$ cat src/rtl/reg_dump_reader.sv
// reg_dump_reader: walks a register-file address range and streams each value over valid/ready
module reg_dump_reader #(
  parameter int ADDR_W = 5,
  parameter int DATA_W = 32
) (
  input  logic              clk,
  input  logic              rst_n,
  input  logic              iStart,
  input  logic [ADDR_W-1:0] iFirst,
  input  logic [ADDR_W-1:0] iLast,
  input  logic              iAbort,
  output logic              oBusy,
  output logic              oRdE,
  output logic [ADDR_W-1:0] oRdAddr,
  input  logic [DATA_W-1:0] iRdData,
  output logic              oValid,
  input  logic              iReady,
  output logic [DATA_W-1:0] oData,
  output logic [ADDR_W-1:0] oAddr,
  output logic              oLast,
  output logic              oDone
);
  typedef enum logic [1:0] {IDLE, READ, SEND, DONE} state_e;
  state_e            state_q, state_d;
  logic [ADDR_W-1:0] cur_q, cur_d, last_q, last_d, addr_q, addr_d;
  logic [DATA_W-1:0] data_q, data_d;
  logic              lst_q, lst_d;
  // state and datapath registers, cleared asynchronously
  always_ff @(posedge clk or negedge rst_n) begin
    if (!rst_n) begin
      state_q <= IDLE;
      cur_q   <= '0;
      last_q  <= '0;
      addr_q  <= '0;
      data_q  <= '0;
      lst_q   <= 1'b0;
    end else begin
      state_q <= state_d;
      cur_q   <= cur_d;
      last_q  <= last_d;
      addr_q  <= addr_d;
      data_q  <= data_d;
      lst_q   <= lst_d;
    end
  end
  // next state; read data is captured only in READ so an undriven bus is never sampled
  always_comb begin
    state_d = state_q;
    cur_d   = cur_q;
    last_d  = last_q;
    addr_d  = addr_q;
    data_d  = data_q;
    lst_d   = lst_q;
    case (state_q)
      IDLE: if (iStart) begin
        cur_d   = iFirst;
        last_d  = iLast;
        state_d = READ;
      end
      READ: if (iAbort) state_d = IDLE;
      else begin
        data_d  = iRdData;
        addr_d  = cur_q;
        lst_d   = cur_q == last_q;
        state_d = SEND;
      end
      SEND: if (iAbort) state_d = IDLE;
      else if (iReady) begin
        state_d = lst_q ? DONE : READ;
        cur_d   = lst_q ? cur_q : cur_q + ADDR_W'(1);
      end
      default: state_d = IDLE;
    endcase
  end
  // outputs decoded from the current state; read address always follows cur
  always_comb begin
    oBusy   = state_q != IDLE;
    oRdE    = state_q == READ;
    oValid  = state_q == SEND;
    oDone   = state_q == DONE;
    oRdAddr = cur_q;
    oData   = data_q;
    oAddr   = addr_q;
    oLast   = lst_q;
  end
endmodule
$ cat config.mk
export PLATFORM = asap7
export DESIGN_NAME = reg_dump_reader
export DESIGN_NICKNAME = d
export VERILOG_FILES = /design/src/rtl/reg_dump_reader.sv
export SDC_FILE = /design/constraint.sdc
export NUM_CORES = 1
export LEC_CHECK = 0
export BUFFER_PORTS_ARGS = -buffer_cell BUFx2_ASAP7_75t_R
export CAP_MARGIN = 20
export CORE_UTILIZATION = 51
export CORNER = BC
export DETAILED_ROUTE_END_ITERATION = 10
export PLACE_DENSITY = 0.93
export SETUP_SLACK_MARGIN = 40.0
export SLEW_MARGIN = 25
export SYNTH_ARGS = -nofsm -noshare
export SYNTH_HDL_FRONTEND = slang
export SYNTH_SLANG_ARGS = --single-unit
$ cat constraint.sdc
# times in ps, capacitances in fF
create_clock -name clk -period 230 [get_ports clk]
set_clock_uncertainty 15 [all_clocks]
set_input_delay 0 -clock clk [delete_from_list [all_inputs] [get_ports clk]]
set_output_delay 0 -clock clk [all_outputs]
set_load 5 [all_outputs]
==> reports/results.tsv, run 1 <==
metric	value	unit
Placed Area	44.9	sq um
Fmax achieved	5220	MHz
Synth Instances	242	
number of port buffers	93	
root buffer cell	BUFx2	
clock transition at the registers of the reported paths	32	ps
Avg Inst Size Synth	0.144	sq um
routed wire length	1.17	mm
share of synthesized registers carrying an async set or reset	1.00	
H-Tree Depth	2	
Tcrit/Tclk final	0.833	
Power Dens Cells	26500	mW/mm^2
Syn Std Cell Area	34.9	sq um
Worst-Margin Slew	171	ps
drt pass-1 iters	4	
Worst Hold Slack	0.309	ps
Final nets	617	
combinational share of power	0.526	
Die Y	10.3	um
Core Util, Final	0.891	
fin. max-slew vios	0	
Avg WL per Cell	1.86	um
routed vias	3742	
Min Clock Period, post-route	192	ps
leak pwr	0.0283	uW
Final HPWL DP	525	um
area of the multi-input gates	12.6	sq um
Final Instance Area	59.3	sq um
n_diodes	0	
synth top area cells	DFFASRHQNx1, AO21x1, NOR2x1	
RSZ-0062 raised after global routing	true	
Internal	900	uW
Max Cap Violations	0	
total core area	66.5	sq um
# fillers	219	
total CTS buffers	5	
Die Wd	10.3	um
WP data arrival	177	ps
status	completed	
Setup violations, final	0	
Yosys cell types	25	
sequential share of power	0.379	
switching power	667	uW
first-pass GRT wire length	1.40	mm
number of global-route vias before repair	3042	
DR iter-0 viols	106	
Yosys Warn Count	1	
maximum vdd drop	6.20	mV
I/O pin total	94	
total grt overflow	0	
DRC	0	
Clk Latency, worst-skew pair	42	ps
largest net degree at the start of global routing	51	
CP required	215	ps
Seq. cell area	19.0	sq um
clock share of power	0.095	
peak fanout along the critical path	7	
num rows	30	
Clock Sinks	50	
area share of the largest cell type after synthesis	0.543	
CTS tree	done	
register area share after synthesis	0.543	
routed vias/inst	5.95	
Fin. Hold Viols	0	
slew margin rel.	0.467	
share of cells above drive strength 1	0.552	
FF+latch count, synth	50	
class of the worst hold path	input port to flop	
final RePlAce weighted congestion	0.518	
Routed Antenna Nets	0	
pre-CTS setup slack	31.7	ps
clock buffer depth	2	
CP startpoint kind	flop	
cell taking the most area after synthesis	DFFASRHQNx1	
WS Path Type	flop to output port	
GRT Total Usage	0.0996	
Setup crit end kind	output port	
setup_tns	0	ps
Sw Share	0.426	
die area	106	sq um
Layout area overhead	69.7	%
setup slack after layout	38.5	ps
Initial Utilization	0.525	
ys flop type	DFFASRHQNx1	
[metrics by stage]
| stage | cells | total power, uW |
|---|---|---|
| after detailed placement | 437 | 1300 |
| after global routing | 629 | 1600 |
| after global placement | 437 | 1290 |
| after floorplan | 291 | 1120 |
| after CTS | 546 | 1490 |
| final | 629 | 1570 |
[layout by cell type (no fill, tap or decap), drive strengths merged]
cell type	netlist	layout
BUF	13	290
DFFASRHQN	50	50
TIEHI	1	50
INV	48	48
AO21	44	44
NOR2	43	43
NAND2	9	9
OA21	7	7
XNOR2	5	5
AND3	4	5
AND2	3	3
OA211	3	3
AND5	2	2
OR4	2	2
OAI22	2	2
AO32	2	2
OR3	1	1
OA22	1	1
AND4	1	1
AOI21	1	1
[final timing paths]
path                                        start                      to  slack [ps]  cells past startpoint
setup / recovery           state_q[1]$_DFFE_PN0P_                  oValid          38                      4
hold / removal                             iAbort  oRdAddr[3]$_DFFE_PN0P_         0.3                      5
setup reg to reg           state_q[1]$_DFFE_PN0P_  oRdAddr[1]$_DFFE_PN0P_          40                      5
hold reg to reg            oRdAddr[4]$_DFFE_PN0P_  oRdAddr[4]$_DFFE_PN0P_          36                      1
max in group asynchronous                   rst_n   oData[17]$_DFFE_PN0P_         158                      4
min in group asynchronous                   rst_n   oData[27]$_DFFE_PN0P_           1                      4
[per-layer routing]
metal,track usage,wire length [um],part of all wire
M6,0,0,0
M4,0.0352,137,0.12
M2,0.203,350,0.30
M7,0,0,0
M3,0.211,626,0.54
M5,0.0370,56,0.048
[registers in the layout, indices dropped and copies added, names as in the netlist]
name     cells
last_q       5
oAddr        5
oData       32
oLast        1
oRdAddr      5
state_q      2
[cells by family after synthesis]
kind of cell,share of synthesized area
simple gates,0.170
buf+inv,0.100
compound gates,0.163
flops,0.543
xor+xnor,0.0230
other cells,0.00125
[cell usage after synthesis, drive strengths merged (2+ instances only)]
cell type and count:
XNOR2 5, OAI22 2, OR4 2, BUF 13, AND3 4, OA211 3, OA21 7, AND2 3
NAND2 9, INV 48, AO32 2, AO21 44, DFFASRHQN 50, AND5 2, NOR2 43
[worst max-delay path, stage by stage, from the launching register on]
cell and delay (ps):
DFFASRHQNx1 51, INVx1 25, NAND2x2 23, INVx1 12, BUFx2 22
[layout make-up]
type                    instances  share of cell area
well taps                      60              0.0295
clock buffers                   6             0.00910
inverters                      48              0.0354
multi-input cells             131               0.213
flip-flops and latches         50               0.320
tie cells                      50              0.0369
repair buffers                284               0.357
[power by group through the flow]
stage	clock network [uW]	registers (uW)	logic, uW
global placement	0	593	699
CTS	145	584	759
finish	149	593	825
detailed placement	0	595	709
global route	154	598	849
floorplan	0	569	551
[what timing repair did]
item | in CTS | in global routing
gates resized for setup | 0 | 4
setup endpoints to repair | 37 | 35
hold buffers | 102 | 76
cloned | 0 | 1
pin swaps | 0 | 1
endpoints found under the hold margin | 94 | 42
setup buffers | 1 | 6
Power figures use the tool's default switching activity.
==> inputs of run 2 (changes only) <==
--- a/config.mk
+++ b/config.mk
@@ -7,10 +7,10 @@
 export LEC_CHECK = 0
 export BUFFER_PORTS_ARGS = -buffer_cell BUFx2_ASAP7_75t_R
 export CAP_MARGIN = 20
-export CORE_UTILIZATION = 51
+export CORE_UTILIZATION = 46
 export CORNER = BC
 export DETAILED_ROUTE_END_ITERATION = 10
-export PLACE_DENSITY = 0.93
+export PLACE_DENSITY = 0.89
 export SETUP_SLACK_MARGIN = 40.0
 export SLEW_MARGIN = 25
 export SYNTH_ARGS = -nofsm -noshare
==> constraint.sdc (replaced) <==
# times in ps, capacitances in fF
create_clock -name clk -period 170 [get_ports clk]
set_clock_uncertainty 15 [all_clocks]
set_input_delay 0 -clock clk [delete_from_list [all_inputs] [get_ports clk]]
set_output_delay 0 -clock clk [all_outputs]
set_load 5 [all_outputs]
==> run 2 against run 1 <==
Effect of this change: critical path type is now flop to flop; largest cell class unchanged; first-iteration DRC count shrank 52%; highest routed layer unchanged; sequential cell count is the same; die area grew 8.7%; largest power group unchanged; non-clock buffer count grew 79; the flow now finishes with violations (setup timing); critical path depth grew 1; count of clock-buffer cells in the layout grew 1; global-route usage grew 1.3 points; sequential share of layout area shrank 4.4 points; via count grew 15%.
==> reports/results.tsv, run 2 (synthesis results as in run 1) <==
metric	value	unit	change
status	finished with violations		
failing checks	setup timing		
Largest register FFs	32		unchanged
setup slack after layout	-13.4	ps	-51.8 ps
total grt overflow	0		unchanged
worst-path cell chain	BUFx3 -> NOR2x1 -> AO32x2 -> OA211x2 -> OAI22x1		
number of global-route vias before repair	3549		+17%
RSZ-0062 raised after global routing	true		
RR Startpoint	state_q[1]$_DFFE_PN0P_		
maximum vdd drop	10.7	mV	+72%
clock transition at the registers of the reported paths	33	ps	about the same
CP startpoint kind	flop		
Die Y	10.7	um	+4.3%
Worst Hold Slack	1.19	ps	+0.880 ps
WS Path Type	flop to flop		
I/O pin total	94		unchanged
DRC	0		unchanged
Power Dens Cells	38700	mW/mm^2	+46%
Critical Path Max Stage Delay	50	ps	about the same
largest net degree at the start of global routing	27		-47%
Die Wd	10.7	um	+4.3%
Max Cap Violations	0		unchanged
Setup crit end kind	flop		
H-Tree Depth	2		unchanged
DR iter-0 viols	51		-52%
Fmax achieved	5450	MHz	
routed vias/inst	6.06		+1.8%
clock buffer depth	2		unchanged
Clk Latency, worst-skew pair	41	ps	about the same
hold depth	6		+1
Clock Sinks	50		unchanged
Reg2Reg Setup Slack	-13	ps	-53 ps
GRT Total Usage	0.113		+0.0129
WP data arrival	197	ps	+21 ps
routed wire length	1.45	mm	+24%
Placed Area	47.0	sq um	+4.6%
root buffer cell	BUFx2		
most frequent cells in the layout	BUFx2, BUFx3, DFFASRHQNx1, TIEHIx1, AO21x1		
drt pass-1 iters	4		unchanged
Crit. Startpoint	state_q[1]$_DFFE_PN0P_		
total core area	72.3	sq um	+8.8%
peak fanout along the critical path	6		-1
final RePlAce weighted congestion	0.524		+1.2%
Tcrit/Tclk final	1.08		
n_diodes	0		unchanged
CTS tree	done		
slew margin rel.	0.729		+0.263
number of port buffers	93		unchanged
min-delay src	iRdData[17]		
Layout area overhead	96.8	%	
share of cells above drive strength 1	0.633		+0.0809
class of the worst hold path	input port to flop		
Routed Antenna Nets	0		unchanged
routed vias	4302		+15%
# fillers	165		-25%
FF-to-FF path depth	5		unchanged
Final Instance Area	68.7	sq um	+16%
die area	115	sq um	+8.7%
Avg WL per Cell	2.04	um	+9.6%
first-pass GRT wire length	1.62	mm	+16%
Final HPWL DP	575	um	+9.5%
pre-CTS setup slack	-2.35	ps	-34.1 ps
Fin. Hold Viols	0		unchanged
commonest non-fill, non-tap cell in the layout	BUFx2		
fin. max-slew vios	0		unchanged
Final nets	695		+13%
Worst-Margin Slew	86.6	ps	-84.1 ps
total CTS buffers	5		unchanged
leak pwr	0.0376	uW	+33%
Min Clock Period, post-route	183	ps	
num rows	31		+3.3%
Initial Utilization	0.483		-0.0424
crit path max-delay cell type	DFFASRHQNx1		
Setup violations, final	50		+50
CP required	184	ps	-31 ps
[run 2: per-layer routing]
layer	vias to the layer above	share of wire	wire length, um	global-route usage
M7	-	0	0	0
M6	0	0	0	0
M5	0	0.060	87	0.0353
M4	101	0.14	203	0.0339
M3	468	0.54	784	0.274
M2	2222	0.26	373	0.197
M1	1511	-	-	-
[run 2: worst max-delay path, delay by kind of cell, from the launching register on]
family	cells	cell delay [ps]
buffers and inverters	1	20
flip-flops	1	50
AO/OA/AOI/OAI	3	73
AND/OR/NAND/NOR	1	10
[run 2: path summary, 6_finish.rpt]
kind                                                to
worst max-delay path            oRdAddr[1]$_DFFE_PN0P_
min in group asynchronous         oData[3]$_DFFE_PN0P_
worst min register to register    oAddr[1]$_DFFE_PN0P_
max in group asynchronous        oData[10]$_DFFE_PN0P_
worst max register to register  oRdAddr[1]$_DFFE_PN0P_
worst min-delay path             oData[17]$_DFFE_PN0P_
[run 2: power by group]
part,switching [uW],leakage (uW),internal [uW],total (uW)
Combinational,787,0.0312,859,1650
Clock,139,0.000674,120,259
Sequential,113,0.00577,642,754
[run 2: area by class of cell]
type / instances / area, sq um / area share
clock buffers: 7 / 0.831 / 0.0121
inverters: 48 / 2.29 / 0.0333
repair buffers: 363 / 29.5 / 0.430
tie cells: 50 / 2.19 / 0.0318
multi-input cells: 130 / 13.1 / 0.191
well taps: 62 / 1.81 / 0.0263
flip-flops and latches: 50 / 19.0 / 0.276
[run 2: what timing repair did]
| item | CTS | global route |
|---|---|---|
| endpoints found under the hold margin | 95 | 42 |
| setup buffers | 44 | 14 |
| setup endpoints to repair | 96 | 97 |
| pin swaps | 7 | 0 |
| hold buffers | 102 | 87 |
| cloned | 1 | 0 |
| gates resized for setup | 84 | 7 |
[run 2: metrics by stage]
stage                     utilization  total power (uW)  instances  setup TNS, ps
after floorplan                     -              1540        291          -26.5
after global placement          0.649              1820        455              0
after detailed placement        0.649              1840        455          -2.35
after CTS                       0.844              2450        609          -16.9
after global routing            0.950              2710        710           -448
final                           0.950              2660        710           -317
==> inputs of run 3 (changes only) <==
--- a/config.mk
+++ b/config.mk
@@ -7,11 +7,13 @@
 export LEC_CHECK = 0
 export BUFFER_PORTS_ARGS = -buffer_cell BUFx2_ASAP7_75t_R
 export CAP_MARGIN = 20
-export CORE_UTILIZATION = 46
+export CORE_UTILIZATION = 55
 export CORNER = BC
 export DETAILED_ROUTE_END_ITERATION = 10
-export PLACE_DENSITY = 0.89
+export GPL_TIMING_DRIVEN = 1
+export PLACE_DENSITY = 0.95
 export SETUP_SLACK_MARGIN = 40.0
+export SKIP_CTS_REPAIR_TIMING = 1
 export SLEW_MARGIN = 25
 export SYNTH_ARGS = -nofsm -noshare
 export SYNTH_HDL_FRONTEND = slang
==> constraint.sdc (replaced) <==
# times in ps, capacitances in fF
create_clock -name clk -period 240 [get_ports clk]
set_clock_uncertainty 15 [all_clocks]
set_input_delay 0 -clock clk [delete_from_list [all_inputs] [get_ports clk]]
set_output_delay 0 -clock clk [all_outputs]
set_load 5 [all_outputs]
==> run 3 against run 2 <==
Effect of this change: the flow finishes with violations (hold timing); sequential cell count is the same; critical path type unchanged; maximum frequency shrank 6.0%; die area shrank 13%; worst setup slack gained 58 ps; critical path depth shrank 1; hold slack lost 27 ps.
==> reports/results.tsv, run 3 (synthesis results as in run 1) <==
metric	value	unit	change
status	finished with violations		
failing checks	hold timing		
FF-to-FF path depth	4		-1
CP top delay family	flip-flops		
CP startpoint kind	flop		
Crit path depth	4		-1
maximum vdd drop	6.94	mV	-35%
Tcrit/Tclk final	0.812		-0.266
Max Cap Violations	0		unchanged
Layout area overhead	53.1	%	
Fmax achieved	5130	MHz	-6.0%
pre-CTS setup slack	48.1	ps	+50.5 ps
area of the multi-input gates	12.5	sq um	-5.0%
Reg2Reg Setup Slack	45	ps	+58 ps
Final HPWL DP	525	um	-8.7%
crit path max-delay cell type	DFFASRHQNx1		
H-Tree Depth	2		unchanged
Seq. cell area	19.0	sq um	unchanged
Min Clock Period, post-route	195	ps	+11.6 ps
number of global-route vias before repair	2534		-29%
setup_tns	0	ps	+317 ps
Setup crit end kind	flop		
post-route insts no fill	547		-23%
num rows	29		-6.5%
leak pwr	0.0247	uW	-34%
CTS tree	done		
Avg WL per Cell	1.64	um	-19%
Setup violations, final	0		-100%
I/O pin total	94		unchanged
Inst Count DP	433		-4.8%
total CTS buffers	5		unchanged
Final Instance Area	53.5	sq um	-22%
root buffer cell	BUFx2		
largest net degree at the start of global routing	51		+89%
die area	99.4	sq um	-13%
fin. max-slew vios	0		unchanged
setup slack after layout	45.0	ps	+58.4 ps
Final nets	535		-23%
RR Endpoint	oData[18]$_DFFE_PN0P_		
# fillers	229		+39%
Crit. Startpoint	state_q[1]$_DFFE_PN0P_		
Power Dens Cells	27600	mW/mm^2	-29%
Worst-Margin Slew	163	ps	+76.6 ps
WS Path Type	flop to flop		
share of cells above drive strength 1	0.479		-0.154
routed vias	3132		-27%
Routed Antenna Nets	0		unchanged
Clk Latency, worst-skew pair	43	ps	about the same
drt pass-1 iters	2		-2
commonest non-fill, non-tap cell in the layout	BUFx2		
Critical Path Max Stage Delay	59	ps	+8 ps
first-pass GRT wire length	1.13	mm	-30%
DRC	0		unchanged
routed wire length	899	um	-38%
routed wl M3	475	um	-39%
final RePlAce weighted congestion	0.539		+2.7%
n_diodes	0		unchanged
number of port buffers	93		unchanged
Initial Utilization	0.562		+0.0789
Die Wd	9.97	um	-6.9%
worst-path cell chain	AND3x4 -> BUFx6f -> NOR2x1 -> AO21x1		
Clock Sinks	50		unchanged
total core area	62.2	sq um	-14%
WL M2	269	um	-28%
hold depth	4		-2
Worst Hold Slack	-25.7	ps	-26.8 ps
routed vias/inst	5.73		-5.5%
CP required	254	ps	+70 ps
total grt overflow	0		unchanged
Worst Path Buf+Inv	1		unchanged
DR WL M4	114	um	-44%
class of the worst hold path	input port to flop		
WP data arrival	209	ps	+12 ps
most frequent cells in the layout	BUFx2, DFFASRHQNx1, TIEHIx1		
DR iter-0 viols	96		+88%
Placed Area	44.6	sq um	-5.0%
Die Y	9.97	um	-6.9%
peak fanout along the critical path	27		+21
Largest register FFs	32		unchanged
CP endpoint	oData[18]$_DFFE_PN0P_		
Core Util, Final	0.860		-0.0904
clock buffer depth	2		unchanged
GRT Total Usage	0.0868		-0.0257
clock transition at the registers of the reported paths	35	ps	+2 ps
slew margin rel.	0.490		-0.239
RSZ-0062 raised after global routing	false		
Fin. Hold Viols	42		+42
RR Startpoint	state_q[1]$_DFFE_PN0P_		
Top Layer Used	M5		
[run 3: cell count changes in the layout (fill, tap and decap cells not counted), sizes merged]
cell / change
INV: +1
BUF: -161
CKINVDC: +1
[run 3: how the worst min path moves through the flow]
stage                            from               endpoint
after global placement    iRdData[27]  oData[27]$_DFFE_PN0P_
final                     iRdData[17]  oData[17]$_DFFE_PN0P_
after floorplan                 rst_n  last_q[0]$_DFFE_PN0P_
after detailed placement     iLast[1]  last_q[1]$_DFFE_PN0P_
after CTS                  iRdData[3]   oData[3]$_DFFE_PN0P_
after global routing      iRdData[20]  oData[20]$_DFFE_PN0P_
[run 3: stage by stage]
stage | total power (uW) | hold slack [ps]
finish | 1480 | -25.7
global route | 1520 | -27.8
CTS | 1400 | -49.7
detailed placement | 1250 | -0.103
global placement | 1240 | -0.303
floorplan | 1070 | -31.9
[run 3: tightest hold or removal path: cells and delay by family]
kind | cells | cell delay, ps
buffers and inverters | 3 | 34
AO/OA/AOI/OAI | 1 | 14
[run 3: per-layer routing]
metal	GRT usage	vias up
M5	0.0338	0
M4	0.0357	51
M3	0.174	288
M7	0	-
M1	-	1192
M6	0	0
M2	0.183	1601
[run 3: final cells by class]
cell class	count	area share
well taps	58	0.0316
clock buffers	6	0.0101
clock inverters	2	0.00736
flip-flops and latches	50	0.355
inverters	48	0.0396
repair buffers	203	0.282
multi-input cells	130	0.233
tie cells	50	0.0409
[run 3: report_power, final]
group / internal [uW] / total (uW) / switching [uW]
Combinational: 343 / 753 / 410
Sequential: 455 / 562 / 107
Clock: 54.6 / 162 / 107
Total: 853 / 1480 / 624
